[src/rtl/hazard_pkg.sv]
// Shared types and constants for the pipeline hazard controller.
// Holds forwarding select / FSM state enums and the load result-select code.
// Also provides a saturating increment used by the performance counters.
package hazard_pkg;

    typedef enum logic [1:0] {
        FWD_RF = 2'b00,
        FWD_W  = 2'b01,
        FWD_M  = 2'b10
    } fwd_sel_t;

    typedef enum logic [1:0] {
        RUN      = 2'b00,
        MEM_WAIT = 2'b01,
        TIMEOUT  = 2'b10
    } hz_state_t;

    localparam logic [1:0] RESULT_SRC_LOAD = 2'b01;

    function automatic logic [31:0] sat_inc(input logic [31:0] v);
        return (v == 32'hFFFF_FFFF) ? v : v + 32'd1;
    endfunction

endpackage

[src/rtl/hazard_ctrl_fwd_select.sv]
// Operand forwarding select for one ALU source in Execute.
// Ports: rs (source reg), rd_m/reg_write_m, rd_w/reg_write_w -> sel.
// Purely combinational; Memory stage wins over Writeback, x0 never forwards.
module fwd_select
    import hazard_pkg::*;
(
    input  logic [4:0] rs,
    input  logic [4:0] rd_m,
    input  logic       reg_write_m,
    input  logic [4:0] rd_w,
    input  logic       reg_write_w,
    output fwd_sel_t   sel
);

    always_comb begin
        sel = FWD_RF;
        if (reg_write_m && (rd_m != 5'd0) && (rd_m == rs)) begin
            sel = FWD_M;
        end else if (reg_write_w && (rd_w != 5'd0) && (rd_w == rs)) begin
            sel = FWD_W;
        end
    end

endmodule

[src/rtl/hazard_ctrl.sv]
// Pipeline hazard controller: forwarding, load-use stall, branch flush, memory wait/timeout.
// Ports: decode/execute/memory/writeback register ids in; stall/flush/forward selects,
// sticky mem_timeout and saturating stall/flush performance counters out. Outputs combinational.
module hazard_ctrl
    import hazard_pkg::*;
#(
    parameter int MEM_TIMEOUT = 64
) (
    input  logic        clk,
    input  logic        rst,
    input  logic [4:0]  rs1_d,
    input  logic [4:0]  rs2_d,
    input  logic [4:0]  rs1_e,
    input  logic [4:0]  rs2_e,
    input  logic [4:0]  rd_e,
    input  logic [1:0]  result_src_e,
    input  logic        pc_src_e,
    input  logic        reg_write_m,
    input  logic [4:0]  rd_m,
    input  logic        reg_write_w,
    input  logic [4:0]  rd_w,
    input  logic        mem_req_m,
    input  logic        mem_ready,
    output logic        stall_f,
    output logic        stall_d,
    output logic        stall_e,
    output logic        stall_m,
    output logic        flush_d,
    output logic        flush_e,
    output logic        flush_w,
    output logic [1:0]  forward_a_e,
    output logic [1:0]  forward_b_e,
    output logic        mem_timeout,
    output logic [31:0] stall_cycles,
    output logic [31:0] flush_count
);

    // Wait counter value seen in the last permitted stall cycle.
    localparam logic [7:0] WAIT_LAST = 8'(MEM_TIMEOUT - 1);

    hz_state_t   state_q, state_d;
    logic [7:0]  wait_q, wait_d;
    logic [31:0] stall_cnt_q;
    logic [31:0] flush_cnt_q;

    fwd_sel_t fwd_a;
    fwd_sel_t fwd_b;

    logic mem_mstall;
    logic load_use;
    logic branch_flush;

    fwd_select u_fwd_a (
        .rs          (rs1_e),
        .rd_m        (rd_m),
        .reg_write_m (reg_write_m),
        .rd_w        (rd_w),
        .reg_write_w (reg_write_w),
        .sel         (fwd_a)
    );

    fwd_select u_fwd_b (
        .rs          (rs2_e),
        .rd_m        (rd_m),
        .reg_write_m (reg_write_m),
        .rd_w        (rd_w),
        .reg_write_w (reg_write_w),
        .sel         (fwd_b)
    );

    assign mem_mstall = mem_req_m & ~mem_ready;
    assign load_use   = (result_src_e == RESULT_SRC_LOAD) && (rd_e != 5'd0) &&
                        ((rd_e == rs1_d) || (rd_e == rs2_d));

    always_comb begin
        state_d      = state_q;
        wait_d       = wait_q;
        stall_f      = 1'b0;
        stall_d      = 1'b0;
        stall_e      = 1'b0;
        stall_m      = 1'b0;
        flush_d      = 1'b0;
        flush_e      = 1'b0;
        flush_w      = 1'b0;
        branch_flush = 1'b0;

        case (state_q)
            RUN: begin
                // The first stalled cycle already counts toward the timeout.
                if (mem_mstall) begin
                    state_d = MEM_WAIT;
                    wait_d  = 8'd1;
                end
            end
            MEM_WAIT: begin
                if (!mem_mstall) begin
                    state_d = RUN;
                    wait_d  = 8'd0;
                end else if (wait_q == WAIT_LAST) begin
                    state_d = TIMEOUT;
                end else begin
                    wait_d = wait_q + 8'd1;
                end
            end
            TIMEOUT: begin
                state_d = TIMEOUT;
            end
            default: begin
                state_d = RUN;
                wait_d  = 8'd0;
            end
        endcase

        if (!rst) begin
            if ((state_q == TIMEOUT) || mem_mstall) begin
                // Freeze everything up to EX/MEM; a pending branch or load-use
                // stays in its pipeline register and acts once memory answers.
                stall_f = 1'b1;
                stall_d = 1'b1;
                stall_e = 1'b1;
                stall_m = 1'b1;
                flush_w = 1'b1;
            end else if (pc_src_e) begin
                // The load-use bubble is moot: the dependent instruction is squashed.
                flush_d      = 1'b1;
                flush_e      = 1'b1;
                branch_flush = 1'b1;
            end else if (load_use) begin
                stall_f = 1'b1;
                stall_d = 1'b1;
                flush_e = 1'b1;
            end
        end
    end

    always_ff @(posedge clk) begin
        if (rst) begin
            state_q     <= RUN;
            wait_q      <= 8'd0;
            stall_cnt_q <= 32'd0;
            flush_cnt_q <= 32'd0;
        end else begin
            state_q <= state_d;
            wait_q  <= wait_d;
            if (stall_f) begin
                stall_cnt_q <= sat_inc(stall_cnt_q);
            end
            if (branch_flush) begin
                flush_cnt_q <= sat_inc(flush_cnt_q);
            end
        end
    end

    // Reset blanks every output immediately, not only after the edge.
    assign forward_a_e  = rst ? 2'b00 : fwd_a;
    assign forward_b_e  = rst ? 2'b00 : fwd_b;
    assign mem_timeout  = ~rst & (state_q == TIMEOUT);
    assign stall_cycles = rst ? 32'd0 : stall_cnt_q;
    assign flush_count  = rst ? 32'd0 : flush_cnt_q;

endmodule
[config.mk]
export PLATFORM = asap7
export DESIGN_NAME = hazard_ctrl
export DESIGN_NICKNAME = d
export VERILOG_FILES = /design/src/rtl/hazard_pkg.sv /design/src/rtl/hazard_ctrl_fwd_select.sv /design/src/rtl/hazard_ctrl.sv
export SDC_FILE = /design/constraint.sdc
export NUM_CORES = 1
export LEC_CHECK = 0
export ABC_AREA = 1
export BUFFER_PORTS_ARGS = -buffer_cell BUFx4_ASAP7_75t_R
export CAP_MARGIN = 20
export CORE_ASPECT_RATIO = 0.5
export CORE_MARGIN = 0.75
export CORE_UTILIZATION = 52
export CORNER = BC
export CTS_BUF_LIST = BUFx8_ASAP7_75t_R BUFx16f_ASAP7_75t_R
export DETAILED_ROUTE_END_ITERATION = 10
export MAX_ROUTING_LAYER = M5
export PLACE_DENSITY = 0.79
export REMOVE_ABC_BUFFERS = 1
export SETUP_SLACK_MARGIN = 30.0
export SLEW_MARGIN = 25
export SYNTH_ARGS = -nofsm -noshare
export SYNTH_HDL_FRONTEND = slang
export SYNTH_SLANG_ARGS = --single-unit
[constraint.sdc]
# times in ps, capacitances in fF
create_clock -name clk -period 220 [get_ports clk]
set_input_delay 33 -clock clk [delete_from_list [all_inputs] [get_ports clk]]
set_output_delay 33 -clock clk [all_outputs]
set_load 1 [all_outputs]
==> results of run 1 <==
sequential cells by signal (all words and copies together) (netlist names):
| signal | flops |
|---|---|
| stall_cnt_q | 32 |
| state_q | 2 |
| wait_q | 8 |
| flush_cnt_q | 32 |
stage by stage:
step / area [sq um] / power [mW]
after floorplan: 83.2 / 0.637
after global placement: 105 / 0.720
after detailed placement: 105 / 0.722
after CTS: 115 / 1.20
after global routing: 118 / 1.23
final: 118 / 1.21
critical path, stage by stage, from the launching register on:
cell	delay, ps
DFFHQNx1	41
INVx2	8
NAND2x1	10
BUFx3	16
AO21x2	17
OAI21x1	12
BUFx6f	16
BUFx6f	12
cell type report:
type                            count  area share [%]
Inverter                           75            2.98
Sequential cell                    74            18.3
Clock inverter                      5           0.346
Tap cell                           66            1.63
Multi-Input combinational cell    560            51.6
Timing Repair Buffer              277            23.4
Clock buffer                       11            1.76
cells in the final DEF, fill, tap and decap left out, drive strengths merged:
| cell | count |
|---|---|
| BUF | 288 |
| NOR2 | 184 |
| NAND2 | 92 |
| INV | 80 |
| DFFHQN | 74 |
| AOI21 | 51 |
| OAI21 | 36 |
| XOR2 | 35 |
| AND3 | 33 |
| AND2 | 26 |
| AO21 | 24 |
| OA21 | 16 |
| XNOR2 | 15 |
| NAND3 | 15 |
| AND4 | 13 |
| NOR3 | 6 |
| OR5 | 5 |
| OR4 | 3 |
| OR2 | 3 |
| OA211 | 2 |
| AO22 | 1 |
cells in the mapped netlist, drive strengths merged (5+ instances only):
library cell and instances:
BUF 33, AND3 33, NOR2 183, DFFHQN 74
OAI21 36, NAND2 91, OR5 5, NOR3 6
AND2 26, XNOR2 15, NAND3 15, AO21 24
AND4 13, INV 75, AOI21 51, OA21 16
XOR2 35
kinds of logic (layout without fill, tap and decap cells):
logic type / after synthesis / count (layout)
flip-flops: 74 / 74
AO/OA/AOI/OAI: 130 / 130
buffers and inverters: 108 / 368
AND/OR/NAND/NOR: 378 / 380
XOR/XNOR: 50 / 50
metal layers:
| metal | up-vias | GRT usage, % | part of all wire, % |
|---|---|---|---|
| M5 | 0 | 2.96 | 4.2 |
| M4 | 95 | 2.66 | 7.0 |
| M6 | 0 | - | 0 |
| M1 | 2861 | - | - |
| M7 | - | - | 0 |
| M3 | 349 | 22.9 | 51 |
| M2 | 3682 | 23.4 | 38 |
power by group:
| group | total [mW] | switching, mW | internal (mW) |
|---|---|---|---|
| Combinational | 0.223 | 0.106 | 0.117 |
| Sequential | 0.513 | 0.00228 | 0.511 |
| Clock | 0.471 | 0.212 | 0.259 |
final timing paths:
kind	startpoint	endpoint	slack [ps]	depth (start not counted)
min	mem_req_m	wait_q[1]	44	5
min reg2reg	stall_cnt_q[26]	stall_cnt_q[26]	49	2
max	state_q[1]	stall_f	11	7
max reg2reg	stall_cnt_q[6]	stall_cnt_q[11]	12	10
what timing repair did:
action                                  CTS  global route
cloned                                    3             1
pin swaps                                54            48
setup buffers                            57            17
resized for setup                        50            36
endpoints found under the setup margin   77            82
==> flow_metrics.tcl, run 1 <==
set metrics [dict create \
    grt_pass1_vias 6756 \
    start_util_pct 53.1 \
    vdd_ir_drop_max_mv 5.46 \
    cts_root_buffer "BUFx8" \
    relSlewSlack_pct 77.8 \
    synthTopCellsByArea "DFFHQNx1, NOR2x1, NAND2x1, AOI21x1, XOR2x2" \
    status "complete, no violations" \
    max-clock-path-buffers 2 \
    gp_congestion 0.612 \
    cts_tree "done" \
    synthSimpleGateAreaFrac_pct 41.9 \
    clock_skew_ps 3.31 \
    end_kind "primary output" \
    die_area_sq_um 208 \
    hold_class "in -> reg" \
    numCtsBuffers 9 \
    drive_gt1_share_pct 44.6 \
    drtIter0Drc 120 \
    regArea_sq_um 21.6 \
    crit_arrival_ps 176 \
    htreeDepth 3 \
    cts_hold_buffers 0 \
    min_period_over_period_pct 94.9 \
    synth_cell_types 30 \
    synth_top_area_share_pct 25.1 \
    numPortBuffers 119 \
    m2Wirelength_um 698 \
    worst_slack_ps 11.2 \
    async_flop_share_pct 0 \
    io_pins 120 \
    fmax_ghz 4.79 \
    critPathKind "reg -> out" \
    ys_seq_area_share_pct 25.1 \
    nFillCells 785 \
    drcViolationCount 0 \
    synth_comb_area_leader "simple AND/OR/NAND/NOR gates" \
    cp-start-kind "register" \
    core_sq_um 162 \
    yosysWarnings 1 \
    synth_compound_area_share_pct 16.6 \
    vias_per_cell 6.54 \
    synthXorXnorAreaFrac_pct 9.33 \
    die_w_um 19.7 \
    drtPass1Iterations 4 \
    drt_wl_total_um 1840 \
    clock_latency_ps 42 \
    clkTransAtPathRegs_ps 13 \
    nets 1041 \
    rsz0062_at_grt "yes" \
    dieHeight_um 10.6 \
    tightest_slew_ps 70.9 \
    power.density_nw_per_um2 10200 \
    maxCapViolCount 0 \
    synth_area_sq_um 85.9 \
    dr_wl_m4_um 128 \
    utilization_pct 73.0 \
    groute.usage.overall_pct 14.0 \
    clkSinkCount 74 \
    area_growth_syn_to_layout_pct 37.3 \
    setup_viol 0 \
    post-place-ws_ps -2.06 \
    rows 33 \
    critical_path.max_fanout 4 \
    dp_cells 974 \
    grt_max_degree 36 \
    worstPathRequired_ps 187 \
    wl_per_cell_um 1.72 \
    finalNonFillerCells 1068 \
    num_antenna_cells 0 \
    ys_seq_elements 74 \
    slew_viol_final 0 \
    leakagePower_nw 88.2 \
    grt_pass1_wl_um 2960 \
    dp_hpwl_um 1360 \
    synth_area_per_cell_sq_um 0.116 \
    yosys.area_share.adder_pct 0 \
    synth_top_area_cell "DFFHQNx1" \
    layout_min_cycle_time_ps 209 \
    overflow 0 \
    fin_hold_ws_ps 44.5 \
    wl_m3_um 934 \
    final_hold_viol_count 0 \
    synth_top_flop_cell "DFFHQNx1" \
    postSynthCellCount 740 \
    finalSetupTns_ps 0 \
    vias 6987 \
    multi_input_area_sq_um 60.9 \
    antenna_left 0 \
]
(Power assumes the default switching activity.)
==> inputs of run 2 (changes only) <==
--- a/config.mk
+++ b/config.mk
@@ -15,7 +15,7 @@
 export CTS_BUF_LIST = BUFx8_ASAP7_75t_R BUFx16f_ASAP7_75t_R
 export DETAILED_ROUTE_END_ITERATION = 10
 export MAX_ROUTING_LAYER = M5
-export PLACE_DENSITY = 0.79
+export PLACE_DENSITY = 0.81
 export REMOVE_ABC_BUFFERS = 1
 export SETUP_SLACK_MARGIN = 30.0
 export SLEW_MARGIN = 25
==> constraint.sdc (replaced) <==
# times in ps, capacitances in fF
create_clock -name clk -period 220 [get_ports clk]
set_input_delay 33 -clock clk [delete_from_list [all_inputs] [get_ports clk]]
set_output_delay 33 -clock clk [all_outputs]
set_load 2 [all_outputs]
==> run 2 against run 1 <==
Against the previous run:
- register-to-register slack lost 3 ps
- die area is the same
- global-route usage grew 0.19 points
- critical path type unchanged
- critical endpoint is now stall_d
- largest power group unchanged
==> flow_metrics.tcl, run 2 (same netlist as run 1, synthesis figures left out) <==
set metrics [dict create \
    rrSetupSlack_ps 9 \
    utilization_pct 73.0 \
    htreeDepth 3 \
    nets 1036 \
    drtPass1Iterations 4 \
    cp_top_family "buffers and inverters" \
    slowest_delay_ps 41 \
    overflow 0 \
    p_clk_share_pct 37.7 \
    fin_hold_ws_ps 39.4 \
    gp_congestion 0.624 \
    setup_viol 0 \
    dieHeight_um 10.6 \
    min_period_over_period_pct 97.6 \
    top_regs "flush_cnt_q x32, stall_cnt_q x32, wait_q x8" \
    leakagePower_nw 88.6 \
    crit_path_cell_trace "INVx2, NAND2x1, BUFx3, AO21x2, OAI21x1, BUFx6f, BUFx6f" \
    io_pins 120 \
    worstPathRequired_ps 187 \
    vias_per_cell 6.69 \
    relSlewSlack_pct 81.2 \
    tightest_slew_ps 60.0 \
    rows 33 \
    final_common_cell "NOR2x1" \
    fmax_ghz 4.66 \
    worst_slack_ps 5.35 \
    cp-start-kind "register" \
    nFillCells 733 \
    cts_tree "done" \
    hp-start "rst" \
    grt_pass1_wl_um 3000 \
    status "complete, no violations" \
    area_growth_syn_to_layout_pct 37.4 \
    hold_depth 4 \
    sw_frac_of_total_pct 25.8 \
    slew_viol_final 0 \
    drt_wl_total_um 1960 \
    cts_root_buffer "BUFx8" \
    wl_per_cell_um 1.84 \
    numPortBuffers 119 \
    grt_pass1_vias 6708 \
    p_seq_share_pct 43.2 \
    end_kind "primary output" \
    antenna_left 0 \
    cts_hold_buffers 0 \
    internal_power_mw 0.882 \
    die_w_um 19.7 \
    power.density_nw_per_um2 10100 \
    post-place-ws_ps 3.71 \
    core_sq_um 162 \
    dp_hpwl_um 1370 \
    r2r-start "state_q[1]" \
    clkSinkCount 74 \
    final_hold_viol_count 0 \
    critPathKind "reg -> out" \
    pwr-share-comb_pct 19.1 \
    vdd_ir_drop_max_mv 4.28 \
    layout_min_cycle_time_ps 215 \
    crit_slowest_cell "DFFHQNx1" \
    clock_skew_ps 3.38 \
    maxCapViolCount 0 \
    rsz0062_at_grt "yes" \
    hold_end "flush_cnt_q[0]" \
    clock_latency_ps 41 \
    r2r_end "flush_cnt_q[7]" \
    rr_worst_depth 10 \
    num_antenna_cells 0 \
    hold_class "in -> reg" \
    die_area_sq_um 208 \
    vias 7107 \
    critPathBufInv 4 \
    drive_gt1_share_pct 44.1 \
    start_util_pct 53.1 \
    max-clock-path-buffers 2 \
    drtIter0Drc 56 \
    grt_max_degree 36 \
    crit_arrival_ps 182 \
    layout_common_cells "NOR2x1, BUFx3, BUFx4, DFFHQNx1, NAND2x1" \
    critical_path.max_fanout 4 \
    clkTransAtPathRegs_ps 12 \
    numCtsBuffers 9 \
    finalPower_mw 1.19 \
    p_sw_mw 0.307 \
    drcViolationCount 0 \
    crit_top_cell "BUFx6f" \
    finalSetupTns_ps 0 \
    groute.usage.overall_pct 14.2 \
]
[run 2: cell count changes in the layout (fill, tap and decap cells not counted), sizes merged]
cell / previous run / this run
BUF: 288 / 284
NAND2: 92 / 91
[run 2: what timing repair did]
action	CTS	global route
setup buffers	49	27
resized for setup	56	42
pin swaps	51	65
hold endpoints to repair	0	0
gates cloned	2	3
endpoints found under the setup margin	73	82
[run 2: power groups by stage]
stage	logic (mW)	clock network, mW	registers [mW]
2_1_floorplan	0.107	0	0.531
5_1_grt	0.234	0.463	0.514
4_1_cts	0.214	0.450	0.514
3_5_place_dp	0.192	0	0.531
6_report	0.227	0.449	0.514
3_3_place_gp	0.190	0	0.531
[run 2: worst max-delay path by stage]
stage / start / to / slack [ps] / cells after the start
finish: state_q[1] / stall_d / 5 / 7
global route: state_q[1] / stall_d / 0.4 / 7
CTS: state_q[1] / flush_e / 6 / 7
detailed placement: rd_e[3] / stall_f / 4 / 9
global placement: rd_e[3] / stall_d / 4 / 9
floorplan: state_q[1] / stall_cnt_q[12] / -47 / 8
[run 2: area by class of cell]
cell class	count	area (sq um)	area share [%]
Tap cell	66	1.92	1.63
Timing Repair Buffer	273	28.0	23.7
Clock inverter	5	0.292	0.247
Clock buffer	11	2.07	1.75
Inverter	75	3.53	2.99
Multi-Input combinational cell	559	60.7	51.4
Sequential cell	74	21.6	18.3
[run 2: metrics by stage]
| step | cell area [sq um] | instances |
|---|---|---|
| 4_1_cts | 114 | 1033 |
| 2_1_floorplan | 83.2 | 707 |
| 3_3_place_gp | 104 | 966 |
| 5_1_grt | 118 | 1063 |
| 6_report | 118 | 1063 |
| 3_5_place_dp | 104 | 966 |
[run 2: worst register-to-register path, stage delays in order (launching register included)]
cell	delay [ps]
DFFHQNx1	41
INVx2	10
NAND2x1	11
AND4x2	32
BUFx6f	17
NAND2x2	12
NAND2x2	26
BUFx3	20
AND3x4	20
NOR2x2	7
NOR2x1	8
[run 2: metal layers]
layer | up-vias | share of wire, % | track usage, % | wire, um
M1 | 2851 | - | - | -
M2 | 3742 | 37 | 24.0 | 717
M3 | 416 | 51 | 23.2 | 1000
M4 | 98 | 8.8 | 2.71 | 172
M5 | 0 | 3.4 | 2.63 | 66
M6 | 0 | 0 | - | 0
M7 | - | 0 | - | 0
==> inputs of run 3 (changes only) <==
--- a/config.mk
+++ b/config.mk
@@ -5,17 +5,16 @@
 export SDC_FILE = /design/constraint.sdc
 export NUM_CORES = 1
 export LEC_CHECK = 0
-export ABC_AREA = 1
 export BUFFER_PORTS_ARGS = -buffer_cell BUFx4_ASAP7_75t_R
 export CAP_MARGIN = 20
 export CORE_ASPECT_RATIO = 0.5
 export CORE_MARGIN = 0.75
-export CORE_UTILIZATION = 52
+export CORE_UTILIZATION = 50
 export CORNER = BC
 export CTS_BUF_LIST = BUFx8_ASAP7_75t_R BUFx16f_ASAP7_75t_R
 export DETAILED_ROUTE_END_ITERATION = 10
 export MAX_ROUTING_LAYER = M5
-export PLACE_DENSITY = 0.81
+export PLACE_DENSITY = 0.8
 export REMOVE_ABC_BUFFERS = 1
 export SETUP_SLACK_MARGIN = 30.0
 export SLEW_MARGIN = 25
==> run 3 against run 2 <==
Against the previous run:
- the run now ends with negative setup slack unresolved
- wire length fell by 17%
- flip-flop and latch count stayed put
- critical path depth did not move
- global-route usage up 0.20 points
==> flow_metrics.tcl, run 3 <==
set metrics [dict create \
    synth_comb_area_leader "simple AND/OR/NAND/NOR gates" \
    tightest_slew_ps 130 \
    vdd_ir_drop_max_mv 4.68 \
    area_growth_syn_to_layout_pct 40.9 \
    numCtsBuffers 9 \
    slew_viol_final 0 \
    synth_compound_area_share_pct 15.4 \
    hold_class "in -> reg" \
    power.density_nw_per_um2 11000 \
    clock_latency_ps 41 \
    grt_max_degree 49 \
    synth_top_area_cell "DFFHQNx1" \
    vias 6090 \
    top_regs "flush_cnt_q x32, stall_cnt_q x32, wait_q x8" \
    cts_hold_buffers 0 \
    post-synth-top-count-cell "NOR2x1" \
    relSlewSlack_pct 59.3 \
    synthTopCellsByArea "DFFHQNx1, NOR2x1, XOR2x2, XNOR2x2, OR4x1" \
    async_flop_share_pct 0 \
    synth_area_per_cell_sq_um 0.125 \
    end_kind "register" \
    regArea_sq_um 21.6 \
    cts_root_buffer "BUFx8" \
    min_period_over_period_pct 102 \
    final_common_cell "BUFx3" \
    numPortBuffers 119 \
    drive_gt1_share_pct 51.6 \
    wl_per_cell_um 1.89 \
    layout_min_cycle_time_ps 224 \
    synth_area_sq_um 70.0 \
    synthXorXnorAreaFrac_pct 10.3 \
    grtUsagem4_pct 3.39 \
    core_sq_um 135 \
    crit_top_cell "OR3x1" \
    postSynthCellCount 559 \
    violations "negative setup slack" \
    critical_path.max_fanout 7 \
    synth_cell_types 38 \
    worst_slack_ps -3.68 \
    fmax_ghz 4.47 \
    drtIter0Drc 121 \
    yosys-top-cells-count "NOR2x1, DFFHQNx1, INVx1" \
    post-place-ws_ps -25.2 \
    clkSinkCount 74 \
    antenna_left 0 \
    grt_most_used_layer "M2" \
    final_hold_viol_count 0 \
    nets 843 \
    layout_common_cells "BUFx3, BUFx4, NOR2x1, DFFHQNx1, INVx1" \
    grt_pass1_wl_um 2600 \
    grtUsagem2_pct 25.2 \
    overflow 0 \
    start_util_pct 51.8 \
    synth_top_flop_cell "DFFHQNx1" \
    die_w_um 18.2 \
    rsz0062_at_grt "yes" \
    crit_slowest_cell "OR4x2" \
    ys_seq_area_share_pct 30.8 \
    io_pins 120 \
    critPathBufInv 1 \
    ys_seq_elements 74 \
    groute.usage.overall_pct 14.4 \
    synth_top_area_share_pct 30.8 \
    worstPathRequired_ps 247 \
    drcViolationCount 0 \
    num_antenna_cells 0 \
    die_area_sq_um 180 \
    dp_hpwl_um 1170 \
    status "complete, but fails checks" \
    clock_skew_ps 2.73 \
    yosys.area_share.adder_pct 0 \
    utilization_pct 73.0 \
    crit_path_cell_trace "OR5x1, OR4x2, OR3x1, BUFx3, OR2x2, OR3x1, AOI21x1" \
    maxCapViolCount 0 \
    cts_tree "done" \
    gp_congestion 0.588 \
    drt_wl_total_um 1630 \
    synthSimpleGateAreaFrac_pct 36.4 \
    cp-start-kind "register" \
    cp_top_family "simple AND/OR/NAND/NOR gates" \
    clkTransAtPathRegs_ps 12 \
    setup_viol 10 \
    yosysWarnings 1 \
    drtPass1Iterations 3 \
    dieHeight_um 9.87 \
    slowest_delay_ps 42 \
    critPathKind "reg -> reg" \
    max-clock-path-buffers 2 \
    grt_pass1_vias 5752 \
    grtUsagem3_pct 22.1 \
    rows 30 \
    multi_input_area_sq_um 44.6 \
    crit_arrival_ps 251 \
    leakagePower_nw 77.4 \
    vias_per_cell 7.05 \
    htreeDepth 3 \
    nFillCells 672 \
]
run 3: cell count changes in the layout (fill, tap and decap cells not counted), moves of 13 or more:
| cell | previous run | this run |
|---|---|---|
| INVx1 | 66 | 45 |
| OR4x1 | 3 | 27 |
| OR3x1 | 0 | 33 |
| OR5x1 | 5 | 23 |
| AOI21x1 | 51 | 9 |
| NOR2x1 | 167 | 78 |
| OAI21x1 | 36 | 23 |
| NAND2x1 | 73 | 12 |
| NAND2x2 | 18 | 2 |
run 3: kinds of logic (layout without fill, tap and decap cells):
kind of cell,Yosys count,count (layout)
xor gates and xnor gates,45,45
AOI/OAI and AO/OA,90,90
buffers and inverters,81,326
DFF,74,74
and+or+nand+nor,269,269
run 3: cell type report:
cell class              count  area share (%)
repair buffers            266            27.0
inverters                  44            2.00
clock buffers              10            1.77
clock inverters             6           0.311
flip-flops and latches     74            21.9
well taps                  60            1.77
multi-input cells         404            45.3
run 3: tightest hold or removal path, stage by stage:
cell and delay, ps:
BUFx4f 14, BUFx16f 17, NOR2x1 9
run 3: worst paths after layout:
check,startpoint,end,slack (ps),depth (start not counted)
min,rst,wait_q[2],23,3
max,stall_cnt_q[7],stall_cnt_q[21],-4,7
min reg2reg,stall_cnt_q[31],stall_cnt_q[31],41,1
max reg2reg,stall_cnt_q[7],stall_cnt_q[21],-4,7
run 3: what timing repair did:
item                                   4_1_cts  5_1_grt
endpoints found under the hold margin        0        0
setup buffers                               21       12
pin swaps                                   81       44
setup endpoints to repair                   83       80
cloned                                       2        0
gates resized for setup                     61       13
run 3: layer usage:
layer,routed length [um],vias to the layer above,part of all wire [%]
M5,54,0,3.3
M3,795,373,49
M6,0,0,0
M7,0,-,0
M4,169,72,10
M1,-,2433,-
M2,613,3212,38
run 3: report_power, final:
group,total (mW),switching [mW],internal [mW]
combinational,0.170,0.0738,0.0958
clock,0.400,0.187,0.212
sequential,0.512,0.00111,0.510
total,1.08,0.262,0.818
run 3: through the flow:
step / total power, mW / area (sq um) / TNS, ps / hold slack, ps / std cells
6_report: 1.08 / 98.6 / -17.3 / 23.0 / 864
5_1_grt: 1.10 / 98.6 / -102 / 23.5 / 864
4_1_cts: 1.08 / 97.1 / -3.54 / 21.0 / 852
3_5_place_dp: 0.676 / 90.8 / -648 / 40.6 / 813
3_3_place_gp: 0.674 / 90.8 / -565 / 39.8 / 813
2_1_floorplan: 0.601 / 67.0 / -4103 / 27.7 / 522
